**config.mk**
```make
export PLATFORM = asap7
export DESIGN_NAME = serial_pattern_tx_flat
export DESIGN_NICKNAME = d
export VERILOG_FILES = /design/src/rtl/serial_pattern_tx_if.sv /design/src/rtl/serial_pattern_tx.sv /design/src/flat_wrapper.sv
export SDC_FILE = /design/constraint.sdc
export NUM_CORES = 1
export LEC_CHECK = 0
export BUFFER_PORTS_ARGS = -buffer_cell BUFx2_ASAP7_75t_R
export CAP_MARGIN = 40
export CORE_ASPECT_RATIO = 1.75
export CORE_UTILIZATION = 57
export CORNER = WC
export DETAILED_ROUTE_END_ITERATION = 16
export GPL_TIMING_DRIVEN = 0
export PLACE_DENSITY = 0.74
export SYNTH_ARGS = -nofsm -noshare
export SYNTH_HDL_FRONTEND = slang
export SYNTH_SLANG_ARGS = --single-unit
```
**constraint.sdc**
```tcl
# times in ps, capacitances in fF
create_clock -name clk -period 480 [get_ports clk]
set_clock_uncertainty 15 [all_clocks]
set_input_delay 0 -clock clk [delete_from_list [all_inputs] [get_ports clk]]
set_output_delay 0 -clock clk [all_outputs]
set_load 2 [all_outputs]
```
**src/rtl/serial_pattern_tx_if.sv**
```systemverilog
// serial_pattern_tx_if
// Bundles the control inputs and serial outputs of serial_pattern_tx.
//   master : pattern source controller (drives start/config, observes stream)
//   slave  : the transmitter itself
// Signals:
//   start, use_default, pat_in[PAT_W], repeat_cnt[CNT_W], abort  (master -> slave)
//   dataout, busy, frame_start, done                              (slave -> master)
interface serial_pattern_tx_if #(
    parameter int PAT_W = 7,
    parameter int CNT_W = 4
);
    logic             start;
    logic             use_default;
    logic [PAT_W-1:0] pat_in;
    logic [CNT_W-1:0] repeat_cnt;
    logic             abort;
    logic             dataout;
    logic             busy;
    logic             frame_start;
    logic             done;

    modport master (
        output start, use_default, pat_in, repeat_cnt, abort,
        input  dataout, busy, frame_start, done
    );

    modport slave (
        input  start, use_default, pat_in, repeat_cnt, abort,
        output dataout, busy, frame_start, done
    );
endinterface

```
**src/rtl/serial_pattern_tx.sv**
```systemverilog
// serial_pattern_tx
// Bit-serial pattern transmitter. Latches a PAT_W-bit pattern on an accepted
// start and shifts it out MSB-first, repeating the frame max(repeat_cnt,1)
// times with GAP idle bit-times between frames.
// Ports:
//   clk    : system clock, rising edge
//   rst_n  : asynchronous active-low reset
//   bus    : serial_pattern_tx_if.slave (start/use_default/pat_in/repeat_cnt/
//            abort in; dataout/busy/frame_start/done out, all registered)
// Optional feature macro SERIAL_PATTERN_TX_PARITY_EN: appends an even-parity
// bit after each frame's LSB, making frames PAT_W+1 bits long.
//
// state | meaning
// IDLE  | waiting for start, outputs low
// SHIFT | shifting frame bits out (and parity bit when enabled)
// GAP   | idle zeros between consecutive frames, busy held high
// DONE  | one-cycle done pulse, then back to IDLE
module serial_pattern_tx #(
    parameter int               PAT_W   = 7,
    parameter logic [PAT_W-1:0] PATTERN = PAT_W'(7'b1101011),
    parameter int               CNT_W   = 4,
    parameter int               GAP     = 0
) (
    input  logic                clk,
    input  logic                rst_n,
    serial_pattern_tx_if.slave  bus
);

`ifdef SERIAL_PATTERN_TX_PARITY_EN
    localparam int FRAME_LEN = PAT_W + 1;
`else
    localparam int FRAME_LEN = PAT_W;
`endif
    localparam int BW = 6;
    localparam logic [BW-1:0] LAST_IDX = BW'(FRAME_LEN - 1);
    localparam logic [7:0]    GAP_M1   = (GAP > 0) ? 8'(GAP - 1) : 8'd0;

    typedef enum logic [1:0] {
        S_IDLE  = 2'd0,
        S_SHIFT = 2'd1,
        S_GAP   = 2'd2,
        S_DONE  = 2'd3
    } state_t;

    state_t           state_q;
    logic [PAT_W-1:0] pat_q;       // latched pattern, reloaded for each frame
    logic [PAT_W-1:0] shreg_q;     // bits still to be sent, MSB next
    logic [BW-1:0]    bit_cnt_q;   // bits remaining in frame after current one
    logic [CNT_W-1:0] frames_q;    // frames remaining including current one
    logic [7:0]       gap_cnt_q;
    logic             dataout_q;
    logic             busy_q;
    logic             frame_start_q;
    logic             done_q;

    logic [PAT_W-1:0] start_pat_d;
    logic [CNT_W-1:0] start_frames_d;
    logic             next_bit_d;

    assign start_pat_d    = bus.use_default ? PATTERN : bus.pat_in;
    assign start_frames_d = (bus.repeat_cnt == '0) ? CNT_W'(1) : bus.repeat_cnt;

`ifdef SERIAL_PATTERN_TX_PARITY_EN
    logic parity_d;
    assign parity_d   = ^pat_q;
    // Last remaining slot of the frame carries the parity bit.
    assign next_bit_d = (bit_cnt_q == BW'(1)) ? parity_d : shreg_q[PAT_W-1];
`else
    assign next_bit_d = shreg_q[PAT_W-1];
`endif

    always_ff @(posedge clk or negedge rst_n) begin
        if (!rst_n) begin
            state_q       <= S_IDLE;
            pat_q         <= '0;
            shreg_q       <= '0;
            bit_cnt_q     <= '0;
            frames_q      <= '0;
            gap_cnt_q     <= '0;
            dataout_q     <= 1'b0;
            busy_q        <= 1'b0;
            frame_start_q <= 1'b0;
            done_q        <= 1'b0;
        end else if (bus.abort) begin
            state_q       <= S_IDLE;
            dataout_q     <= 1'b0;
            busy_q        <= 1'b0;
            frame_start_q <= 1'b0;
            done_q        <= 1'b0;
        end else begin
            frame_start_q <= 1'b0;
            done_q        <= 1'b0;
            case (state_q)
                S_IDLE: begin
                    dataout_q <= 1'b0;
                    busy_q    <= 1'b0;
                    if (bus.start) begin
                        pat_q         <= start_pat_d;
                        shreg_q       <= start_pat_d << 1;
                        frames_q      <= start_frames_d;
                        bit_cnt_q     <= LAST_IDX;
                        dataout_q     <= start_pat_d[PAT_W-1];
                        busy_q        <= 1'b1;
                        frame_start_q <= 1'b1;
                        state_q       <= S_SHIFT;
                    end
                end
                S_SHIFT: begin
                    if (bit_cnt_q != '0) begin
                        dataout_q <= next_bit_d;
                        shreg_q   <= shreg_q << 1;
                        bit_cnt_q <= bit_cnt_q - BW'(1);
                    end else if (frames_q > CNT_W'(1)) begin
                        frames_q <= frames_q - CNT_W'(1);
                        if (GAP > 0) begin
                            dataout_q <= 1'b0;
                            gap_cnt_q <= GAP_M1;
                            state_q   <= S_GAP;
                        end else begin
                            // Back-to-back: next MSB on the very next cycle.
                            shreg_q       <= pat_q << 1;
                            bit_cnt_q     <= LAST_IDX;
                            dataout_q     <= pat_q[PAT_W-1];
                            frame_start_q <= 1'b1;
                        end
                    end else begin
                        frames_q  <= '0;
                        dataout_q <= 1'b0;
                        busy_q    <= 1'b0;
                        done_q    <= 1'b1;
                        state_q   <= S_DONE;
                    end
                end
                S_GAP: begin
                    if (gap_cnt_q != 8'd0) begin
                        gap_cnt_q <= gap_cnt_q - 8'd1;
                    end else begin
                        shreg_q       <= pat_q << 1;
                        bit_cnt_q     <= LAST_IDX;
                        dataout_q     <= pat_q[PAT_W-1];
                        frame_start_q <= 1'b1;
                        state_q       <= S_SHIFT;
                    end
                end
                S_DONE: begin
                    dataout_q <= 1'b0;
                    busy_q    <= 1'b0;
                    state_q   <= S_IDLE;
                end
                default: state_q <= S_IDLE;
            endcase
        end
    end

    assign bus.dataout     = dataout_q;
    assign bus.busy        = busy_q;
    assign bus.frame_start = frame_start_q;
    assign bus.done        = done_q;

endmodule

```
**src/flat_wrapper.sv**
```systemverilog
// flat-port wrapper written by rule: the top's interface ports become plain ports
module serial_pattern_tx_flat 
#(
    parameter int               PAT_W   = 7,
    parameter logic [PAT_W-1:0] PATTERN = PAT_W'(7'b1101011),
    parameter int               CNT_W   = 4,
    parameter int               GAP     = 0
)
  (clk, rst_n, bus_start, bus_use_default, bus_pat_in, bus_repeat_cnt, bus_abort, bus_dataout, bus_busy, bus_frame_start, bus_done);
  serial_pattern_tx_if #(.PAT_W(PAT_W), .CNT_W(CNT_W)) bus_i ();
  input  logic clk;
  input  logic rst_n;
  input wire logic [$bits(bus_i.start)-1:0] bus_start;
  input wire logic [$bits(bus_i.use_default)-1:0] bus_use_default;
  input wire logic [$bits(bus_i.pat_in)-1:0] bus_pat_in;
  input wire logic [$bits(bus_i.repeat_cnt)-1:0] bus_repeat_cnt;
  input wire logic [$bits(bus_i.abort)-1:0] bus_abort;
  output wire logic [$bits(bus_i.dataout)-1:0] bus_dataout;
  output wire logic [$bits(bus_i.busy)-1:0] bus_busy;
  output wire logic [$bits(bus_i.frame_start)-1:0] bus_frame_start;
  output wire logic [$bits(bus_i.done)-1:0] bus_done;
  assign bus_i.start = bus_start;
  assign bus_i.use_default = bus_use_default;
  assign bus_i.pat_in = bus_pat_in;
  assign bus_i.repeat_cnt = bus_repeat_cnt;
  assign bus_i.abort = bus_abort;
  assign bus_dataout = bus_i.dataout;
  assign bus_busy = bus_i.busy;
  assign bus_frame_start = bus_i.frame_start;
  assign bus_done = bus_i.done;
  serial_pattern_tx #(.PAT_W(PAT_W), .PATTERN(PATTERN), .CNT_W(CNT_W), .GAP(GAP)) u_core (.clk(clk), .rst_n(rst_n), .bus(bus_i));
endmodule
```
After elaboration in Yosys (flattened, before gate mapping)
Cells that the tools add are included.

Register bits: 38. Output and inout bits: 4. Logic and storage cells: 81.

Add/subtract/negate cells: 3. $lt $le $gt $ge: 1. Equal/unequal tests: 11. Mux-type cells: 42. Bitwise operators: 1. Reduce and logical (&&, ||, !) cells: 13.

Operator list (number): $mux 7 (5); $mux 6 (4); $pmux 7 s3 (1); $pmux 6 s3 (1); $mux 1 (17); $mux 4 (4); $ne 3x3->1 const B (4); $mux 2 (5); $reduce_and 3->1 (3); $pmux 2 s4 (1); $pmux 4 s2 (1); $reduce_and 4->1 (2); $reduce_bool 8->1 (1); $sub 8x1->8 const B (1); $ne 2x2->1 const B (3); $pmux 1 s3 (2); $reduce_bool 6->1 (1); $sub 6x1->6 const B (1); $reduce_and 5->1 (1); $eq 2x2->1 const B (2); $gt 4x1->1 const B (1); $logic_not 4->1 (1); $pmux 1 s4 (1); $reduce_bool 4->1 (1); 7 further kinds (7).

Longest topological paths before layout
Gate-level depths: netlist of the first run.

Depth after elaboration: 5. Gate-level depth with buffers: 8.

Worst setup path before layout of the first run
Ideal clock, no wire load.

Kind: reg-to-reg. From: reg u_core.gap_cnt_q[0]. To: reg u_core.bit_cnt_q[2]. Library setup time: 34.0 ps. Arrival time: 386.7 ps. Data required time: 431.0 ps. Setup slack: 44.2 ps. Stages on the path, launching flop included: 8. Clock period less this slack: 435.8 ps. Cells stage by stage: DFFASRHQNx1 AND4x1 AOI211x1 OR2x2 BUFx6f NOR2x2 BUFx4f OA21x2.

Longest elaborated chain between the ends: 3.

Ends and longest elaborated chain: start, declared (line serial_pattern_tx.sv:50) `logic [7:0] gap_cnt_q;`; start signal, assigned (line serial_pattern_tx.sv:136) `gap_cnt_q <= gap_cnt_q - 8'd1;`; $reduce_bool 8->1 (line serial_pattern_tx.sv:135) `if (gap_cnt_q != 8'd0) begin`; $ne 2x2->1 (no line); $reduce_and 5->1 (no line); end signal, assigned (line serial_pattern_tx.sv:112) `bit_cnt_q <= bit_cnt_q - BW'(1);`; end, declared (line serial_pattern_tx.sv:48) `logic [BW-1:0] bit_cnt_q;`.

No other way between the ends. A chain may end at the register's enable or synchronous reset.

Final worst setup path of the first run
Ends and elaborated chain as after synthesis.

==> results of run 1 <==
[flip-flops by register name, indices dropped and copies added, names as in the netlist]
| register | count |
|---|---|
| u_core.bus.dataout | 1 |
| u_core.pat_q | 7 |
| u_core.state_q | 2 |
| u_core.bit_cnt_q | 6 |
| u_core.bus.done | 1 |
| u_core.gap_cnt_q | 8 |
| u_core.bus.frame_start | 1 |
| u_core.frames_q | 4 |
| u_core.shreg_q | 6 |
| u_core.bus.busy | 1 |
[layout make-up]
cell class	count	area (µm²)	area share [%]
tap	70	2.04	5.12
timing repair buffer	64	4.67	11.7
tie	37	1.62	4.06
inverter	21	0.933	2.34
sequential	37	14.0	35.2
buffer	13	1.43	3.58
multi-input combinational	128	14.2	35.7
clock buffer	8	0.919	2.30
[logic make-up (layout without fill, tap and decap cells)]
group / after synthesis / in the layout
XOR/XNOR: 8 / 8
AO/OA/AOI/OAI: 57 / 57
flip-flops: 37 / 37
other: 1 / 37
AND/OR/NAND/NOR: 63 / 63
buffers and inverters: 34 / 106
[per-stage QoR]
| stage | hold WS, ps | area [µm²] |
|---|---|---|
| 2_1_floorplan | -43.2 | 32.3 |
| 3_3_place_gp | 19.9 | 35.5 |
| 3_5_place_dp | 19.3 | 35.5 |
| 4_1_cts | 1.63 | 39.7 |
| 5_1_grt | 2.77 | 39.9 |
| 6_report | 3.87 | 39.9 |
[worst max-delay path, cell delays in order, from the launching register on]
cell and delay, ps:
DFFASRHQNx1 116, AND4x1 63, AOI211x1 56, OR2x2 56, BUFx6f 32, NOR2x2 21, BUFx4f 43, OA21x2 40
[cells in the final DEF (no fill, tap or decap), types with 2 or more instances in the layout]
cell type    count
NOR2x1           8
BUFx2           75
TIEHIx1         37
AOI211x1         3
AOI21x1         13
AND3x1          15
OR2x2            4
OA222x2          5
NAND2x1          6
OAI21x1          5
AND4x1           4
OR3x1           10
BUFx8            4
OA211x2          2
AO221x1          4
BUFx6f           3
XNOR2x2          7
AO21x1           8
OA21x2          12
OR5x1            2
AND2x2           9
INVx1           20
AO32x1           2
DFFASRHQNx1     37
[synth_stat cells]
master        n  area, µm²
OA22x2        1      0.146
BUFx6f        3      0.437
AOI221x1      1      0.204
OR5x1         2      0.233
AO21x1        8      0.700
OA21x2       12       1.22
AO221x1       4      0.583
INVx2         1     0.0583
AND2x4        1      0.146
NOR2x1        8      0.700
AOI21x1      13       1.52
AND5x2        1      0.292
XOR2x2        1      0.160
TIEHIx1       1     0.0437
AOI211x1      3      0.525
OAI21x1       5      0.583
OR3x1        10      0.875
XNOR2x2       7       1.12
OR4x1         1      0.102
AND2x2        9      0.787
AND4x2        1      0.117
BUFx4f        1      0.117
NAND2x1       6      0.525
DFFASRHQNx1  37       14.0
BUFx2         6      0.437
OA33x2        1      0.146
BUFx3         1     0.0875
OA222x2       5      0.875
BUFx8         2      0.350
AND4x1        4      0.408
OA211x2       2      0.233
AO32x1        2      0.233
OR2x2         4      0.350
NOR2x2        1      0.146
AND3x1       15       1.31
INVx1        20      0.875
[power by group]
part | internal, mW | leakage [nW] | switching [mW] | total [mW]
Combinational | 0.0745 | 276 | 0.0637 | 0.138
Sequential | 0.0997 | 92.8 | 0.0196 | 0.119
Clock | 0.0261 | 15.6 | 0.0228 | 0.0489
[what timing repair did]
item                                    in CTS  in global routing
endpoints found under the hold margin       59                  0
endpoints found under the setup margin       0                  2
setup buffers                                0                  3
resized for setup                            0                  0
hold buffers                                44                  0
[path summary, 6_finish.rpt]
kind,to,slack [ps],depth (start not counted)
min reg2reg,u_core.pat_q[0],68,1
max,u_core.bit_cnt_q[2],11,7
min in group asynchronous,u_core.shreg_q[4],19,4
min,u_core.bus.frame_start,4,5
max reg2reg,u_core.bit_cnt_q[2],11,7
max in group asynchronous,u_core.gap_cnt_q[5],374,4
[layer usage]
metal / track usage [%] / share of wire, % / up-vias
M6: 0 / 0 / 0
M3: 19.1 / 57 / 91
M5: 2.23 / 3.0 / 0
M2: 15.6 / 34 / 1255
M1: - / - / 882
M4: 2.03 / 6.2 / 16
M7: 0 / 0 / -
==> qor.csv, run 1 <==
stage;metric;value;unit
layout;antenna_cells;0;
synth;synth_fa_ha_area_share;0;%
sta;setup-violations-final;0;
run;cap_violations;0;
drt;wl_m2;190;µm
sta;rsz0062_at_grt;true;
synth;synth.distinct_cells;36;
critical_path;cp.arrival;506;ps
placement;port_buffers;17;
synth;syn_area;30.7;µm²
sta;relSlewSlack;23.3;%
synth;syn_inst;200;
floorplanning;start_util;58.9;%
synth;synth_compound_area_share;22.7;%
sta;post-route-min-period;469;ps
floorplanning;die_w;7.55;µm
drt;drc;0;
drt;firstDrtPassIters;4;
min_path;hp-class;in2reg;
critical_path;cp-startpoint;u_core.gap_cnt_q[0];
layout;fin_cells;378;
sta;fmax;2.13;GHz
run_status;run_status;completed;
critical_path;cp_max_fo;10;
synth;synth_comb_area_leader;compound AO/OA/AOI/OAI gates;
floorplanning;fp.coreArea;52.1;µm²
min_path;hold_start;bus_start;
drt;wl_per_cell;1.50;µm
global_route;grt_max_degree;38;
critical_path;endpoint_kind;flop;
global_route;grt_pass1_vias;2250;
sta;drv_slew;0;
placement;dp_slack;12.7;ps
global_route;grt_overflow;0;
clock_network;cts_tree;done;
synth;synth.avg_cell_area;0.153;µm²
clock_network;cts-root-buf;BUFx2;
clock_network;cts_inserted_buffers;5;
floorplanning;pin_count;20;
drt;drtIter0Drc;32;
pwr;power_density;7690;nW/µm²
layout;post-route-util;76.6;%
layout;syn_to_final_growth;30.0;%
layout;final_nets;323;
drt;m3_length;324;µm
placement;dpl.cell_count;323;
global_route;grt_util_all_layers;8.12;%
synth;synth_seq_cells;37;
synth;yosys.area_share.xor_xnor;4.18;%
sta;fin_ws;10.5;ps
clock_network;cts.reportedPaths.clkPinSlew;52;ps
critical_path;cp-start-kind;flop;
placement;gp_congestion;0.506;
sta;tightest_slew;245;ps
pwr;design_power_total;0.307;mW
synth;yosys_warnings;1;
critical_path;required;517;ps
clock_network;htree_levels;2;
drt;avgViaCountPerCell;5.94;
critical_path;crit_type;reg2reg;
layout;fill_cells;280;
pwr;vdd_drop_max;4.35;mV
sta;finalHoldViolations;0;
floorplanning;die_y;11.7;µm
sta;period_share;97.8;%
clock_network;clk_latency;77;ps
floorplanning;floorplan.rows;35;
synth;synth_simple_gate_area_share;19.5;%
drt;route.vias.total;2244;
critical_path;worstReg2RegStart;u_core.gap_cnt_q[0];
global_route;grt_pass1_wl;966;µm
pwr;p_leak;384;nW
drt;final_antenna_net_count;0;
drt;m4WireLength;35;µm
clock_network;cts_num_sinks;37;
synth;seq_area_frac_synth;45.7;%
sta;fin_tns_setup;0;ps
clock_network;clockBufferDepth;2;
placement;hpwlAfterDp;403;µm
layout;drive_gt1_share;42.9;%
drt;drt_wl_total;567;µm
floorplanning;die_area;88.3;µm²
(Power assumes the default switching activity.)
==> run 2, diff against run 1 <==
Settings changed: CELL_PAD_IN_SITES_DETAIL_PLACEMENT set to 0, CELL_PAD_IN_SITES_GLOBAL_PLACEMENT set to 2, CORE_UTILIZATION 57 to 41, PLACE_DENSITY 0.74 to 0.76.
==> qor.csv, run 2 (synthesized netlist as in run 1, its figures left out) <==
stage;metric;value;unit;change
placement;hpwlAfterDp;439;µm;+8.9%
critical_path;cp_max_fo;10;;unchanged
floorplanning;start_util;41.7;%;-17 points
min_path;hold_start;bus_start;;
critical_path;cp.arrival;502;ps;-4 ps
floorplanning;die_y;13.4;µm;+15%
drt;wl_per_cell;1.56;µm;+4.3%
critical_path;cp-start-kind;flop;;
floorplanning;pin_count;20;;unchanged
critical_path;crit_path_cell_trace;AND5x2 > AND2x4 > AO221x1 > BUFx6f > NOR2x2 > BUFx4f > AO21x1;;
run_status;run_status;completed;;
pwr;p_leak;390;nW;+1.4%
sta;fmax;2.16;GHz;+1.2%
drt;final_antenna_net_count;0;;unchanged
sta;fin_tns_setup;0;ps;unchanged
global_route;use_m4;1.85;%;-0.19 points
drt;wl_m2;213;µm;+12%
placement;placedInstanceArea;35.9;µm²;+1.1%
floorplanning;die_w;8.54;µm;+13%
critical_path;cp-startpoint;u_core.bit_cnt_q[0];;
layout;largest-register;u_core.gap_cnt_q;;
layout;final_cell_mix;BUFx2, DFFASRHQNx1, TIEHIx1;;
sta;rsz0062_at_grt;false;;
drt;drc;0;;unchanged
drt;drtIter0Drc;30;;-6.3%
sta;post-route-min-period;464;ps;-5.49 ps
floorplanning;fp.coreArea;73.5;µm²;+41%
critical_path;crit_type;reg2reg;;
critical_path;endpoint_kind;flop;;
drt;avgViaCountPerCell;5.68;;-4.3%
layout;antenna_cells;0;;unchanged
global_route;grt_overflow;0;;unchanged
clock_network;cts_tree;done;;
critical_path;required;518;ps;about the same
min_path;hold_end;u_core.state_q[0];;
layout;drive_gt1_share;42.9;%;unchanged
global_route;use_m2;14.2;%;-1.4 points
sta;drv_slew;0;;unchanged
clock_network;cts.reportedPaths.clkPinSlew;34;ps;-19 ps
placement;port_buffers;17;;unchanged
global_route;grt_pass1_wl;1.01;mm;+4.7%
layout;seq_area;14.0;µm²;unchanged
critical_path;rrSetupSlack;16;ps;+5 ps
critical_path;reg2reg_to;u_core.shreg_q[6];;
drt;m3_length;352;µm;+8.6%
placement;gp_congestion;0.504;;-0.41%
clock_network;htree_levels;2;;unchanged
clock_network;cts-root-buf;BUFx4;;
run;cap_violations;0;;unchanged
drt;m4WireLength;31;µm;-11%
floorplanning;die_area;115;µm²;+30%
critical_path;reg2regPathDepth;7;;unchanged
clock_network;clk_latency;81;ps;+3 ps
floorplanning;floorplan.rows;42;;+20%
critical_path;worstReg2RegStart;u_core.bit_cnt_q[0];;
layout;final_common_cell;BUFx2;;
sta;tightest_slew;124;ps;-122 ps
drt;firstDrtPassIters;3;;-1
drt;route.vias.total;2227;;-0.76%
min_path;hp-class;in2reg;;
layout;largest_reg_flops;8;;unchanged
sta;relSlewSlack;61.3;%;+38 points
layout;final_nets;323;;unchanged
clock_network;cts_inserted_buffers;5;;unchanged
critical_path;max_stage_delay;124;ps;+9 ps
layout;fill_cells;414;;+48%
placement;dpl.cell_count;337;;+4.3%
drt;drt_wl_total;613;µm;+8.1%
layout;finalInstanceArea;40.5;µm²;+1.6%
pwr;vdd_drop_max;2.28;mV;-48%
layout;multi_input_area;14.2;µm²;unchanged
layout;syn_to_final_growth;32.0;%;
layout;post-route-util;55.1;%;-21 points
global_route;top_usage_layer;M3;;
clock_network;clockBufferDepth;2;;unchanged
layout;largestRegisters;u_core.gap_cnt_q x8, u_core.pat_q x7;;
global_route;grt_util_all_layers;7.24;%;-0.88 points
global_route;grt_max_degree;38;;unchanged
clock_network;cts_num_sinks;37;;unchanged
critical_path;crit_slowest_cell;DFFASRHQNx1;;
sta;period_share;96.7;%;-1.1 points
pwr;power_density;7710;nW/µm²;+0.34%
min_path;whs_path_depth;5;;unchanged
global_route;grt_pass1_vias;2161;;-4.0%
layout;fin_cells;392;;+3.7%
global_route;use_m3;16.5;%;-2.6 points
sta;finalHoldViolations;0;;unchanged
sta;setup-violations-final;0;;unchanged
==> run 2: final cells by class <==
class	count	area share (%)
clock buffers	8	2.63
multi-input cells	128	35.2
inverters	21	2.30
repair buffers	64	11.7
tie cells	37	4.00
plain buffers	13	3.53
flip-flops and latches	37	34.6
well taps	84	6.05
==> run 2: worst max path at each step <==
stage / end / slack [ps] / cells past startpoint
CTS: u_core.bit_cnt_q[2] / 9 / 7
finish: u_core.shreg_q[6] / 16 / 7
floorplan: u_core.bit_cnt_q[2] / 44 / 7
global placement: u_core.bit_cnt_q[2] / 3 / 7
detailed placement: u_core.bit_cnt_q[2] / 4 / 7
global route: u_core.bit_cnt_q[2] / 2 / 7
==> run 2: report_power, final <==
group	leakage (nW)	internal, mW	total [mW]	switching (mW)
logic	278	0.0737	0.137	0.0628
clock network	19.1	0.0324	0.0558	0.0233
registers	92.8	0.100	0.120	0.0198
==> run 2: routing by layer <==
metal,part of all wire [%],up-vias
M4,5.1,14
M2,35,1253
M5,2.4,0
M7,0,-
M6,0,0
M1,-,882
M3,57,78
==> run 2: through the flow <==
| stage | worst slack, ps | hold slack, ps | power, mW |
|---|---|---|---|
| final | 16.0 | 3.18 | 0.312 |
| after global routing | 2.45 | 3.22 | 0.325 |
| after CTS | 8.99 | 0.861 | 0.313 |
| after detailed placement | 4.12 | 20.1 | 0.247 |
| after global placement | 3.34 | 20.8 | 0.247 |
| after floorplan | 44.2 | -43.2 | 0.228 |
==> run 2: worst max-delay path: cells and delay by family (launching register included) <==
family          cells  cell delay [ps]
compound gates      2               83
buf+inv             2               79
flops               1              124
simple gates        3              130
==> run 2: timing repair <==
action / in CTS / in global routing
endpoints found under the setup margin: 1 / 2
endpoints found under the hold margin: 59 / 0
hold buffers: 44 / 0
setup buffers: 1 / 2
pin swaps: 1 / 0
